### src/rtl/spi_master_mcs_pkg.sv
// Shared SPI master definitions: FSM state encoding, mode bit positions and
// the chip-select index width helper.
package spi_pkg;
  typedef enum logic [1:0] {ST_IDLE, ST_LEAD, ST_SHIFT, ST_TRAIL} spi_state_e;

  localparam int MODE_W   = 2;
  localparam int CPOL_IDX = 1;
  localparam int CPHA_IDX = 0;

  function automatic int sel_width(input int n);
    return (n > 1) ? $clog2(n) : 1;
  endfunction
endpackage

### src/rtl/spi_master_mcs_clk_gen.sv
// SCK divider: counts CLK_DIV cycles per half-period and flags leading and
// trailing SCK edges while the shift phase is running.
module spi_clk_gen #(
  parameter int CLK_DIV = 4
) (
  input  logic clk,
  input  logic rst,
  input  logic load_i,
  input  logic cpol_i,
  input  logic active_i,
  input  logic run_i,
  output logic tick_o,
  output logic lead_o,
  output logic trail_o,
  output logic sck_o
);
  localparam int CW = $clog2(CLK_DIV + 1);

  logic [CW-1:0] cnt_q, cnt_d;
  logic          sck_q, sck_d;
  logic          cpol_q, cpol_d;

  assign tick_o  = active_i && (cnt_q == '0);
  assign lead_o  = run_i && tick_o && (sck_q == cpol_q);
  assign trail_o = run_i && tick_o && (sck_q != cpol_q);
  assign sck_o   = sck_q;

  // The first period after a load is one cycle longer so that the lead-in
  // phase starts the cycle after the request is taken.
  always_comb begin
    cnt_d  = cnt_q;
    sck_d  = sck_q;
    cpol_d = cpol_q;
    if (load_i) begin
      cnt_d  = CW'(CLK_DIV);
      sck_d  = cpol_i;
      cpol_d = cpol_i;
    end else if (active_i) begin
      cnt_d = tick_o ? CW'(CLK_DIV - 1) : cnt_q - 1'b1;
      if (run_i && tick_o) sck_d = ~sck_q;
    end
  end

  always_ff @(posedge clk) begin
    if (rst) begin
      cnt_q  <= '0;
      sck_q  <= 1'b0;
      cpol_q <= 1'b0;
    end else begin
      cnt_q  <= cnt_d;
      sck_q  <= sck_d;
      cpol_q <= cpol_d;
    end
  end
endmodule

### src/rtl/spi_master_mcs.sv
// SPI master with NUM_SLAVES one-hot chip selects; runs one MSB-first frame
// per accepted start in any of the four SPI modes.
module spi_master_mcs
  import spi_pkg::*;
#(
  parameter int  DATA_LENGTH = 8,
  parameter int  NUM_SLAVES  = 4,
  parameter int  CLK_DIV     = 4,
  localparam int SW          = sel_width(NUM_SLAVES)
) (
  input  logic                   clk,
  input  logic                   rst,
  input  logic                   start,
  input  logic [SW-1:0]          slave_sel,
  input  logic [MODE_W-1:0]      mode,
  input  logic [DATA_LENGTH-1:0] tx_data,
  input  logic                   MISO,
  output logic                   SCK,
  output logic                   MOSI,
  output logic [NUM_SLAVES-1:0]  SS_n,
  output logic                   busy,
  output logic                   done,
  output logic                   err,
  output logic [DATA_LENGTH-1:0] rx_data
);
  localparam int            EW        = $clog2(2 * DATA_LENGTH);
  localparam logic [EW-1:0] LAST_EDGE = EW'(2 * DATA_LENGTH - 1);

  spi_state_e             state_q;
  logic                   busy_q, done_q, err_q, mosi_q, cpha_q;
  logic [NUM_SLAVES-1:0]  ss_n_q;
  logic [DATA_LENGTH-1:0] tx_sh_q, rx_sh_q, rx_data_q;
  logic [EW-1:0]          edge_cnt_q;

  logic sel_ok, accept, reject, last_edge, advance, sample;
  logic tick, lead, trail;

  // CPHA=1 already drives the MSB before the first leading edge, so that
  // edge does not advance MOSI; CPHA=0 must not advance past the last bit.
  always_comb begin
    sel_ok    = int'(slave_sel) < NUM_SLAVES;
    accept    = (state_q == ST_IDLE) && start && sel_ok;
    reject    = (state_q == ST_IDLE) && start && !sel_ok;
    last_edge = (edge_cnt_q == LAST_EDGE);
    advance   = cpha_q ? (lead && (edge_cnt_q != '0)) : (trail && !last_edge);
    sample    = cpha_q ? trail : lead;
  end

  spi_clk_gen #(
    .CLK_DIV (CLK_DIV)
  ) u_clk_gen (
    .clk      (clk),
    .rst      (rst),
    .load_i   (accept),
    .cpol_i   (mode[CPOL_IDX]),
    .active_i (busy_q),
    .run_i    (state_q == ST_SHIFT),
    .tick_o   (tick),
    .lead_o   (lead),
    .trail_o  (trail),
    .sck_o    (SCK)
  );

  always_ff @(posedge clk) begin
    if (rst) begin
      state_q    <= ST_IDLE;
      busy_q     <= 1'b0;
      done_q     <= 1'b0;
      err_q      <= 1'b0;
      ss_n_q     <= '1;
      mosi_q     <= 1'b0;
      cpha_q     <= 1'b0;
      tx_sh_q    <= '0;
      rx_sh_q    <= '0;
      rx_data_q  <= '0;
      edge_cnt_q <= '0;
    end else begin
      done_q <= 1'b0;
      err_q  <= reject;
      case (state_q)
        ST_IDLE: begin
          if (accept) begin
            state_q    <= ST_LEAD;
            busy_q     <= 1'b1;
            ss_n_q     <= ~(NUM_SLAVES'(1) << slave_sel);
            cpha_q     <= mode[CPHA_IDX];
            mosi_q     <= tx_data[DATA_LENGTH-1];
            tx_sh_q    <= {tx_data[DATA_LENGTH-2:0], 1'b0};
            edge_cnt_q <= '0;
          end
        end
        ST_LEAD: begin
          if (tick) state_q <= ST_SHIFT;
        end
        ST_SHIFT: begin
          if (tick) begin
            if (advance) begin
              mosi_q  <= tx_sh_q[DATA_LENGTH-1];
              tx_sh_q <= {tx_sh_q[DATA_LENGTH-2:0], 1'b0};
            end
            if (sample) rx_sh_q <= {rx_sh_q[DATA_LENGTH-2:0], MISO};
            edge_cnt_q <= edge_cnt_q + 1'b1;
            if (last_edge) state_q <= ST_TRAIL;
          end
        end
        ST_TRAIL: begin
          if (tick) begin
            state_q   <= ST_IDLE;
            busy_q    <= 1'b0;
            done_q    <= 1'b1;
            ss_n_q    <= '1;
            rx_data_q <= rx_sh_q;
          end
        end
        default: state_q <= ST_IDLE;
      endcase
    end
  end

  assign MOSI    = mosi_q;
  assign SS_n    = ss_n_q;
  assign busy    = busy_q;
  assign done    = done_q;
  assign err     = err_q;
  assign rx_data = rx_data_q;
endmodule

### config.mk
export PLATFORM = asap7
export DESIGN_NAME = spi_master_mcs
export DESIGN_NICKNAME = d
export VERILOG_FILES = /design/src/rtl/spi_master_mcs_pkg.sv /design/src/rtl/spi_master_mcs_clk_gen.sv /design/src/rtl/spi_master_mcs.sv
export SDC_FILE = /design/constraint.sdc
export NUM_CORES = 1
export LEC_CHECK = 0
export ABC_AREA = 1
export BUFFER_PORTS_ARGS = -buffer_cell BUFx2_ASAP7_75t_R
export CORE_MARGIN = 1
export CORE_UTILIZATION = 35
export CORNER = WC
export CTS_BUF_LIST = BUFx2_ASAP7_75t_R BUFx4_ASAP7_75t_R BUFx8_ASAP7_75t_R
export CTS_CLUSTER_SIZE = 8
export DETAILED_ROUTE_END_ITERATION = 16
export PLACE_DENSITY = 0.68
export RECOVER_POWER = 50
export SLEW_MARGIN = 25
export SYNTH_ARGS = -nofsm -noshare
export SYNTH_HDL_FRONTEND = slang
export SYNTH_SLANG_ARGS = --single-unit
### constraint.sdc
# times in ps, capacitances in fF
create_clock -name clk -period 413 [get_ports clk]
set_input_delay 82.6 -clock clk [delete_from_list [all_inputs] [get_ports clk]]
set_output_delay 82.6 -clock clk [all_outputs]
set_load 2 [all_outputs]
== After elaboration in Yosys (flattened, before gate mapping) ==
Index checks and enable logic that the tools add are counted.
Word-level totals
  register bits: 43
  bits of input ports: 16
  output and inout bits: 17
  word-level logic and storage cells: 89
Operators by class
  $add $sub $neg: 2
  equal/unequal tests: 12
  shift-type cells: 1
  muxes and demuxes: 32
  bitwise operators: 3
  reduce and logical (&&, ||, !) cells: 25
Operators by type and width (count)
  2-to-1 mux 8 bit: 3
  2-to-1 mux 4 bit: 4
  case mux 4 bit (2 select lines): 2
  case mux 8 bit (2 select lines): 1
  2-to-1 mux 1 bit: 11
  2-to-1 mux 2 bit: 5
  2-to-1 mux 3 bit: 3
  AND reduction 3 bit: 3
  != test 2 bit, second input constant: 4
  case mux 2 bit (4 select lines): 1
  nonzero test 2 bit: 4
  logical AND 1 bit: 7
  AND reduction 2 bit: 3
  AND reduction 5 bit: 1
  adder 4 x 1 -> 4 bit, second input constant: 1
  == test 2 bit, second input constant: 2
  == test 4 bit, second input constant: 1
  != test 2 x 1 -> 1 bit, second input constant: 2
  NOT 4 bit: 1
  case mux 1 bit (2 select lines): 2
  AND reduction 4 bit: 1
  nonzero test 4 bit: 1
  OR reduction 2 bit: 2
  << shifter 1 x 2 -> 4 bit, first input constant: 1
  8 further kinds: 9

== Depth between registers and ports, before layout ==
Gate-level depths: netlist of the first run.
  word-level depth: 9
  gate-level depth with buffers: 9
  mapped depth without buffers: 7

== Cells and area by module ==
A second synthesis of the first run with hierarchy kept.
Second synthesis, totals
  cell total of the unflattened synthesis: 247
  area total of the unflattened synthesis: 30.195 um^2
Modules (own cells, without submodules)
  spi_master_mcs: instances 1, cells each 213, area an instance 26.098 um^2, seq. area each 10.789 um^2
  spi_clk_gen: instances 1, cells each 34, area an instance 4.097 um^2, seq. area each 1.458 um^2

== Least setup slack after synthesis of the first run ==
Ideal clock, no wire load.
  kind: register -> register
  start point: register state_q[0]
  end point: register tx_sh_q[5]
  setup time: 30.0 ps
  arrival time: 374.1 ps
  data required time: 383.0 ps
  path slack: 8.9 ps
  cell stages (with the launch flop): 9
  buffers on the path: 1
  clock period less this slack: 404.1 ps
  cells stage by stage: DFFHQNx1 > INVx4 > NOR2x2 > INVx1 > AO31x2 > OAI21x1 > BUFx6f > AND2x2 > NOR2x2
Between the ends
  cells in the longest elaborated chain, start to end: 7
  elaborated cells on any way between the ends: 15
  those cells by class: eq/ne (4); mux (2); reduce/logical (9)
RTL lines
  from (decl): RTL line spi_master_mcs.sv:29  | spi_state_e state_q;
  from (signal assigned): RTL line spi_master_mcs.sv:66  | state_q <= ST_IDLE;
  from (signal assigned): RTL line spi_master_mcs.sv:83  | state_q <= ST_LEAD;
  from (signal assigned): RTL line spi_master_mcs.sv:93  | if (tick) state_q <= ST_SHIFT;
  == test 2 bit: RTL line spi_master_mcs.sv:57, spi_master_mcs.sv:80
  logical AND 1 bit: RTL line spi_master_mcs_clk_gen.sv:24, spi_master_mcs_clk_gen.sv:25
  logical AND 1 bit (on tied branches): RTL line spi_master_mcs_clk_gen.sv:25, spi_master_mcs_clk_gen.sv:24
  logical AND 1 bit: RTL line spi_master_mcs.sv:45  | advance = cpha_q ? (lead && (edge_cnt_q != '0)) : (trail && !last_edge);
  2-to-1 mux 1 bit: RTL line spi_master_mcs.sv:45
  != test 2 bit (no line)
  AND reduction 4 bit (no line)
  to (signal assigned): RTL line spi_master_mcs.sv:88  | tx_sh_q <= {tx_data[DATA_LENGTH-2:0], 1'b0};
  to (signal assigned): RTL line spi_master_mcs.sv:99  | tx_sh_q <= {tx_sh_q[DATA_LENGTH-2:0], 1'b0};
  to (decl): RTL line spi_master_mcs.sv:32  | logic [DATA_LENGTH-1:0] tx_sh_q, rx_sh_q, rx_data_q;
Parallel ways exist; a longest one is shown, timed or not.
A chain may end at the register's enable or synchronous reset.

== Final worst setup path of the first run ==
  start point: register state_q[0]
  end point: register rx_sh_q[1]
Between the ends
  cells in the longest elaborated chain, start to end: 5
  elaborated cells on any way between the ends: 6
  those cells by class: eq/ne (1); mux (1); reduce/logical (4)
RTL lines
  == test 2 bit *: RTL line spi_master_mcs.sv:57, spi_master_mcs.sv:80
  logical AND 1 bit: RTL line spi_master_mcs_clk_gen.sv:24, spi_master_mcs_clk_gen.sv:25
  logical AND 1 bit (on tied branches): RTL line spi_master_mcs_clk_gen.sv:24, spi_master_mcs_clk_gen.sv:25
  2-to-1 mux 1 bit: RTL line spi_master_mcs.sv:46  | sample = cpha_q ? trail : lead;
  AND reduction 3 bit (no line) *
  to (signal assigned): RTL line spi_master_mcs.sv:101  | if (sample) rx_sh_q <= {rx_sh_q[DATA_LENGTH-2:0], MISO};
  to (decl): RTL line spi_master_mcs.sv:32
Every way passes the cells marked *; elsewhere a longest branch is shown, timed or not.

==> results of run 1 <==
layout make-up:
type	instances	area [sq um]
clock buffers	6	0.539
clock inverters	1	0.0729
fillers	435	49.8
inverters	43	1.95
multi-input cells	146	15.7
flip-flops and latches	42	12.2
well taps	68	1.98
tie cells	1	0.0437
repair buffers	51	3.95
synth_stat cells (all sizes together) (3+ instances only):
cell type and count:
OAI21 12, OR3 3, INV 43, AND3 8, AOI21 11, NAND3 10, AO21 28, DFFHQN 42
NOR2 25, NAND2 10, AND2 10, BUF 12, OA21 20
sequential cells by signal (all words and copies together), names as in the netlist:
name              count
rx_data               8
rx_sh_q               8
tx_sh_q               7
SS_n                  4
edge_cnt_q            4
u_clk_gen.cnt_q       3
state_q               2
MOSI                  1
busy                  1
cpha_q                1
done                  1
u_clk_gen.cpol_q      1
u_clk_gen.sck_o       1
cell families after synthesis:
family,Yosys count,share of synthesized area
and+or+nand+nor,67,0.231
other,1,0.00140
buffers and inverters,55,0.103
xor gates and xnor gates,2,0.0103
DFF,42,0.393
AOI/OAI and AO/OA,77,0.262
metrics by stage:
stage	cell area (sq um)	total power [W]	util	setup slack, ps
after global routing	36.5	0.000241	0.423	3.27
after detailed placement	35.4	0.000189	0.411	13.2
after floorplan	31.2	0.000179	-	8.88
after global placement	35.4	0.000189	0.411	21.7
final	36.5	0.000234	0.423	14.3
after CTS	36.0	0.000234	0.418	1.32
per-layer routing:
metal | global-route usage | up-vias | share of wire
M1 | - | 870 | -
M2 | 0.110 | 1093 | 0.44
M3 | 0.0948 | 69 | 0.47
M4 | 0.0201 | 18 | 0.061
M5 | 0.0155 | 0 | 0.026
M6 | 0 | 0 | 0
M7 | 0 | - | 0
worst max-delay path, delay by kind of cell (launching register included):
family | cells | cell delay, ps
buf+inv | 4 | 120
simple gates | 3 | 100
compound gates | 2 | 55
flops | 1 | 115
path summary, 6_finish.rpt:
| kind | endpoint | cells after the start | startpoint | slack, ps |
|---|---|---|---|---|
| max | rx_sh_q[1] | 9 | state_q[0] | 14 |
| min | cpha_q | 2 | mode[0] | 29 |
| max reg2reg | rx_sh_q[1] | 9 | state_q[0] | 14 |
| min reg2reg | edge_cnt_q[1] | 1 | edge_cnt_q[1] | 94 |
what timing repair did:
item | in CTS | in global routing
hold endpoints to repair | 0 | 0
endpoints found under the setup margin | 0 | 9
setup buffers | 0 | 6
report_power, final:
part	leakage [nW]	switching [W]	internal, W	total, W
combinational	309	0.0000395	0.0000319	0.0000717
clock	9.08	0.0000304	0.0000170	0.0000473
sequential	113	0.00000643	0.000108	0.000115
==> run metrics, run 1 <==
starting DRC count in detailed routing 33; core area between 80 and 90 sq um; M4 wire length roughly 30 um; DRT Pass-1 Iters 2; Synth Register Bits 42; Largest stage delay, worst path 115 ps; TritonCTS clock tree built; first-pass GRT wire length between 800 and 900 um; CP Class reg2reg; Starting Density 0.362; worst-skew pair later-pin latency roughly 80 ps; CTS Buf Count 5; syn avg cell area 0.128 sq um; Sink Count 42; RSZ-0062 raised after global routing false; Max Clock Skew around 9.1 ps; IR drop worst, VDD between 1.5 and 2 mV; post-synthesis net count 260; Slowest cell on crit path DFFHQNx1; crit path DAT 476 ps; area grow syn2layout 17.0%; Die W about 11 um; Yosys cell types 29; Yosys top cell area share 0.393; M3 wire len between 200 and 250 um; placed instance count between 300 and 400; largest net degree at the start of global routing 23; Hold Violations, Final 0; Max clock buf depth 2; pwr/cell area 6410 nW/um^2; status finished clean; Final Non-Filler Cells 358; Rows 34; Warnings, synthesis 1; synth top area cells DFFHQNx1, AO21x1, OA21x2; Worst Tran Pin Value around 110 ps; WP data required just under 500 ps; hold_buf cts 0; period utilization 0.965; hold_ws just under 30 ps; number of diodes 0; Slew Limit Headroom 0.647; Achievable Freq about 2.5 GHz; ys async rst share 0; HP Class in2reg; Die Y between 10 and 15 um; Final Slew Violations 0; H-tree Lvls 2; commonest cells after routing, fill and taps aside BUFx2, DFFHQNx1, INVx1; setup violators final 0; register area share after synthesis 0.393; DRC Markers 0; Post-CTS Resized 0; cells after synthesis 244; I/O Buffers 31; IO Pins 33; drt total wl slightly below 500 um; DR vias/cell between 5 and 6; post-route ant nets 0; fin crit period between 300 and 400 ps; total track usage 0.0492; commonest non-fill, non-tap cell in the layout BUFx2; via count 2,050; maximum capacitance violations 0; crit end category flip-flop; post-DP HPWL about 380 um; Setup TNS 0 ps; critical path startpoint category flip-flop; share of cells above drive strength 1 0.355; root buffer cell BUFx2; M2 WL roughly 220 um; Routed WL per cell 1.37 um; vias in the first global route just over 2,000; Crit Path Max Fanout 14; # nets final between 300 and 400; P_leak 431 nW; die area 131 sq um; Remaining Overflow, GRT 0; gpl congestion between 0.5 and 0.6; Primary FF master, synth DFFHQNx1; largest area contributor in the netlist DFFHQNx1; synthesized area ~31 sq um; Worst-path clk slew roughly 60 ps; worst path cell trace INVx4, NOR2x2, NAND3x2, INVx2, AO21x1, BUFx6f, BUFx2, NAND3x1, AOI21x1
No activity file was read; power rests on OpenSTA's default activity.
==> run 2: changes to the inputs <==
--- a/config.mk
+++ b/config.mk
@@ -8,12 +8,12 @@
 export ABC_AREA = 1
 export BUFFER_PORTS_ARGS = -buffer_cell BUFx2_ASAP7_75t_R
 export CORE_MARGIN = 1
-export CORE_UTILIZATION = 35
+export CORE_UTILIZATION = 54
 export CORNER = WC
 export CTS_BUF_LIST = BUFx2_ASAP7_75t_R BUFx4_ASAP7_75t_R BUFx8_ASAP7_75t_R
 export CTS_CLUSTER_SIZE = 8
 export DETAILED_ROUTE_END_ITERATION = 16
-export PLACE_DENSITY = 0.68
+export PLACE_DENSITY = 0.91
 export RECOVER_POWER = 50
 export SLEW_MARGIN = 25
 export SYNTH_ARGS = -nofsm -noshare
==> run 2 against run 1 <==
  * Via count up 1.8%
  * Combinational power rose by 3.9%
  * Critical endpoint is now state_q[0]
  * Clock-buffer cell count unchanged
  * Die area decreased by 30%
  * Worst setup slack improved by 1.6 ps
  * First-iteration DRC count down 67%
  * Fmax rose by 0.40%
  * Largest cell class unchanged
  * Clock power grew 3%
  * Critical path depth down 2
  * Sequential share of layout area increased by 0.094 points
==> run metrics, run 2 (synthesis results as in run 1) <==
commonest cells after routing, fill and taps aside BUFx2, DFFHQNx1, INVx1; via count 2,086 (+1.8%); number of diodes 0 (unchanged); HP Class in2reg; Worst Tran Pin Value 135 ps (+22.4 ps); commonest non-fill, non-tap cell in the layout BUFx2; Starting Density 0.566 (+0.204); Achievable Freq 2.52 GHz (+0.40%); placed instance count 328 (-4.9%); die area 92.1 sq um (-30%); share of cells above drive strength 1 0.363 (+0.00784); vias in the first global route 1,954 (-3.2%); crit end category flip-flop; DRC Markers 0 (unchanged); Die Y 9.60 um (-16%); core area 55.1 sq um (-36%); area grow syn2layout 16.6%; Max clock buf depth 2 (unchanged); gpl congestion 0.516 (-1.8%); DR vias/cell 6.03 (+5.3%); worst r2r src state_q[0]; starting DRC count in detailed routing 11 (-67%); IO Pins 33 (unchanged); RSZ-0062 raised after global routing false; pre-CTS setup slack -23.2 ps (-36.4 ps); worst-skew pair later-pin latency 83 ps (+2 ps); Layout Utilization 0.660 (+0.237); Routed WL per cell 1.47 um (+6.8%); DRT Pass-1 Iters 3 (+1); Worst-path clk slew 62 ps (+2 ps); M3 wire len 254 um (+10%); CTS Buf Count 5 (unchanged); final setup margin 15.9 ps (+1.58 ps); period utilization 0.961 (-0.00382); WHS Path Cells 2 (unchanged); critical path startpoint category flip-flop; Rows 27 (-21%); WP data required 482 ps (-8 ps); hold_ws 26.3 ps (-2.99 ps); largest net degree at the start of global routing 17 (-26%); CP Class reg2reg; pwr/cell area 6550 nW/um^2 (+2.2%); Die W 9.60 um (-16%); post-route ant nets 0 (unchanged); Max Clock Skew 9.27 ps (+0.172 ps); P_leak 438 nW (+1.6%); fin crit period 397 ps (-1.58 ps); Sink Count 42 (unchanged); maximum capacitance violations 0 (unchanged); I/O Buffers 31 (unchanged); Worst Hold Path EP cpha_q; Final Non-Filler Cells 346 (-3.4%); crit path DAT 466 ps (-10 ps); Final Slew Violations 0 (unchanged); status finished clean; post-DP HPWL 371 um (-2.0%); Hold Violations, Final 0 (unchanged); M4 wire length 49 um (+63%); Remaining Overflow, GRT 0 (unchanged); hold path start mode[0]; root buffer cell BUFx2; setup violators final 0 (unchanged); Slew Limit Headroom 0.577 (-0.0699); reg2reg setup slack 16 ps (+2 ps); M2 WL 188 um (-13%); Crit Path Max Fanout 14 (unchanged); IR drop worst, VDD 1.66 mV (-1.7%); total track usage 0.0709 (+0.0217); hold_buf cts 0 (unchanged); H-tree Lvls 2 (unchanged); R2R cell count 7 (-2); # nets final 307 (+0.33%); drt total wl 508 um (+3.3%); Critical R2R Capture state_q[0]; first-pass GRT wire length 828 um (-4.4%); TritonCTS clock tree built
==> run 2: cell types whose count changed in the layout (fill, tap and decap cells not counted) <==
cell and change:
BUFx6f +2, BUFx2 -1, INVx1 -1, INVx2 +1, INVx3 +1
==> run 2: power by group <==
part           total [W]  leakage (nW)  internal, W  switching, W
Combinational  0.0000745           315    0.0000336     0.0000407
Clock          0.0000488          10.1    0.0000178     0.0000310
Sequential      0.000115           113     0.000108    0.00000663
==> run 2: worst max-delay path by stage <==
stage	start	end	slack (ps)	depth (start not counted)
after floorplan	state_q[0]	tx_sh_q[5]	9	8
after CTS	state_q[0]	rx_sh_q[0]	6	8
final	state_q[0]	state_q[0]	16	7
after global routing	state_q[0]	state_q[0]	2	7
after global placement	state_q[0]	tx_sh_q[5]	-14	7
after detailed placement	state_q[0]	tx_sh_q[5]	-23	7
==> run 2: metal layers <==
layer  vias to the layer above  share of wire  track usage
M5                           0          0.030       0.0229
M3                          97           0.50        0.140
M7                           -              0            0
M6                           0              0            0
M2                        1097           0.37        0.150
M1                         873              -            -
M4                          19          0.096       0.0333
==> run 2: layout make-up <==
type | count | area, sq um
clock buffers | 6 | 0.539
clock inverters | 2 | 0.146
fillers | 280 | 18.7
inverters | 43 | 1.97
multi-input cells | 146 | 15.7
flip-flops and latches | 42 | 12.2
well taps | 54 | 1.57
tie cells | 1 | 0.0437
repair buffers | 52 | 4.17
==> run 2: repair_timing <==
action                                  CTS  global route
setup buffers                             2             8
pin swaps                                 1             2
endpoints found under the setup margin    8            15
gates cloned                              0             0
resized for setup                         0             2
==> run 2: per-stage QoR <==
step	setup TNS, ps	cell area (sq um)	power, W
floorplan	0	31.2	0.000179
global placement	-72.8	34.9	0.000187
detailed placement	-150	34.9	0.000188
CTS	0	35.8	0.000236
global route	0	36.4	0.000246
finish	0	36.4	0.000238
==> run 2: worst max-delay path, stage by stage (launching register included) <==
cell and delay, ps:
DFFHQNx1 113, INVx4 23, NOR2x2 30, INVx1 32
BUFx6f 42, AO21x1 53, NAND3x1 42, AND3x1 43
==> run 3: changes to the inputs <==
--- a/config.mk
+++ b/config.mk
@@ -14,7 +14,7 @@
 export CTS_CLUSTER_SIZE = 8
 export DETAILED_ROUTE_END_ITERATION = 16
 export PLACE_DENSITY = 0.91
-export RECOVER_POWER = 50
+export SETUP_SLACK_MARGIN = 20.0
 export SLEW_MARGIN = 25
 export SYNTH_ARGS = -nofsm -noshare
 export SYNTH_HDL_FRONTEND = slang
==> run 3 against run 2 <==
  * Via count up 1.9%
  * Clock power down 13%
  * Largest power group unchanged
  * Utilization up 0.90 points
  * First-iteration DRC count up 73%
  * Flip-flop and latch count unchanged
  * Largest cell class unchanged
  * Final cell count up 2.0%
==> run metrics, run 3 (synthesis results as in run 1) <==
critical path startpoint category flip-flop; hold_buf cts 0 (unchanged); Starting Density 0.566 (unchanged); Die Y 9.60 um (unchanged); # nets final 314 (+2.3%); maximum capacitance violations 0 (unchanged); status finished clean; CP Class reg2reg; Remaining Overflow, GRT 0 (unchanged); vias in the first global route 1,991 (+1.9%); Setup TNS 0 ps (unchanged); H-tree Lvls 2 (unchanged); Final Slew Violations 0 (unchanged); number of diodes 0 (unchanged); gpl congestion 0.509 (-1.4%); Worst-path clk slew 62 ps (about the same); setup violators final 0 (unchanged); Max Clock Skew 9.06 ps (-0.209 ps); area grow syn2layout 18.2%; core area 55.1 sq um (unchanged); Hold Violations, Final 0 (unchanged); pwr/cell area 6360 nW/um^2 (-2.9%); via count 2,126 (+1.9%); Rows 27 (unchanged); commonest cells after routing, fill and taps aside BUFx2, DFFHQNx1, INVx1; starting DRC count in detailed routing 19 (+8); TritonCTS clock tree built; CTS Buf Count 5 (unchanged); DRT Pass-1 Iters 3 (unchanged); placed instance count 326 (-0.61%); Crit Path Max Fanout 14 (unchanged); root buffer cell BUFx2; Max clock buf depth 2 (unchanged); P_leak 447 nW (+2.1%); crit path DAT 445 ps (-20 ps); largest net degree at the start of global routing 17 (unchanged); period utilization 0.935 (-0.0260); HP Class in2reg; worst-skew pair later-pin latency 83 ps (about the same); Finished Cell Area 36.9 sq um (+1.4%); Sink Count 42 (unchanged); hold_ws 30.7 ps (+4.42 ps); IR drop worst, VDD 2.03 mV (+22%); Achievable Freq 2.59 GHz (+2.8%); Final Non-Filler Cells 353 (+2.0%); DRC Markers 0 (unchanged); total track usage 0.0709 (about the same); share of cells above drive strength 1 0.385 (+0.0216); drt total wl 496 um (-2.4%); Die W 9.60 um (unchanged); WP data required 472 ps (-10 ps); RSZ-0062 raised after global routing true; Worst Tran Pin Value 130 ps (-5.12 ps); DR vias/cell 6.02 (-0.10%); Slew Limit Headroom 0.593 (+0.0160); IO Pins 33 (unchanged); post-route ant nets 0 (unchanged); I/O Buffers 31 (unchanged); Area after DPL 34.7 sq um (-0.54%); Fill cells 270 (-3.6%); commonest non-fill, non-tap cell in the layout BUFx2; post-DP HPWL 354 um (-4.6%); fin crit period 386 ps (-10.8 ps); first-pass GRT wire length 828 um (unchanged); crit end category flip-flop; Routed WL per cell 1.41 um (-4.3%); die area 92.1 sq um (unchanged)
[run 3: final timing paths]
| path | endpoint | from | slack (ps) | cells after the start |
|---|---|---|---|---|
| hold / removal | cpha_q | mode[0] | 31 | 2 |
| setup reg to reg | rx_sh_q[7] | state_q[0] | 27 | 8 |
| setup / recovery | rx_sh_q[7] | state_q[0] | 27 | 8 |
| hold reg to reg | edge_cnt_q[1] | edge_cnt_q[1] | 93 | 1 |
[run 3: worst max-delay path, stage by stage, from the launching register on]
cell and delay, ps:
DFFHQNx1 115, INVx4 23, NOR2x2 27, NAND3x2 47, INVx2 17, AO21x1 37
BUFx6f 37, AO21x1 38, AOI21x1 19
[run 3: what timing repair did]
action                                  4_1_cts  5_1_grt
pin swaps                                     2        3
setup buffers                                14        5
gates resized for setup                       1        1
endpoints found under the setup margin       16       17
[run 3: metrics by stage]
stage	util	setup slack, ps	power [W]
after global routing	0.669	14.9	0.000242
after global placement	0.629	19.1	0.000186
after floorplan	-	17.5	0.000179
after detailed placement	0.629	11.2	0.000187
after CTS	0.661	24.5	0.000232
final	0.669	26.7	0.000234
[run 3: final cells by class]
class | count | area [sq um] | share of cell area
clock inverter | 3 | 0.190 | 0.00514
clock buffer | 5 | 0.365 | 0.00989
tie | 1 | 0.0437 | 0.00119
timing repair buffer | 59 | 4.75 | 0.129
tap | 54 | 1.57 | 0.0427
inverter | 43 | 2.01 | 0.0546
sequential | 42 | 12.2 | 0.332
multi-input combinational | 146 | 15.7 | 0.425
[run 3: power by group]
group	leakage (nW)	total [W]	switching [W]	internal, W
combinational	327	0.0000772	0.0000410	0.0000359
clock	7.19	0.0000424	0.0000307	0.0000116
sequential	113	0.000115	0.00000658	0.000108
total	447	0.000234	0.0000783	0.000156
[run 3: layer usage]
metal | vias to the layer above | track usage | wire length (um)
M4 | 18 | 0.0328 | 50
M2 | 1115 | 0.159 | 196
M5 | 0 | 0.0186 | 13
M3 | 106 | 0.136 | 236
M7 | - | 0 | 0
M6 | 0 | 0 | 0
M1 | 887 | - | -
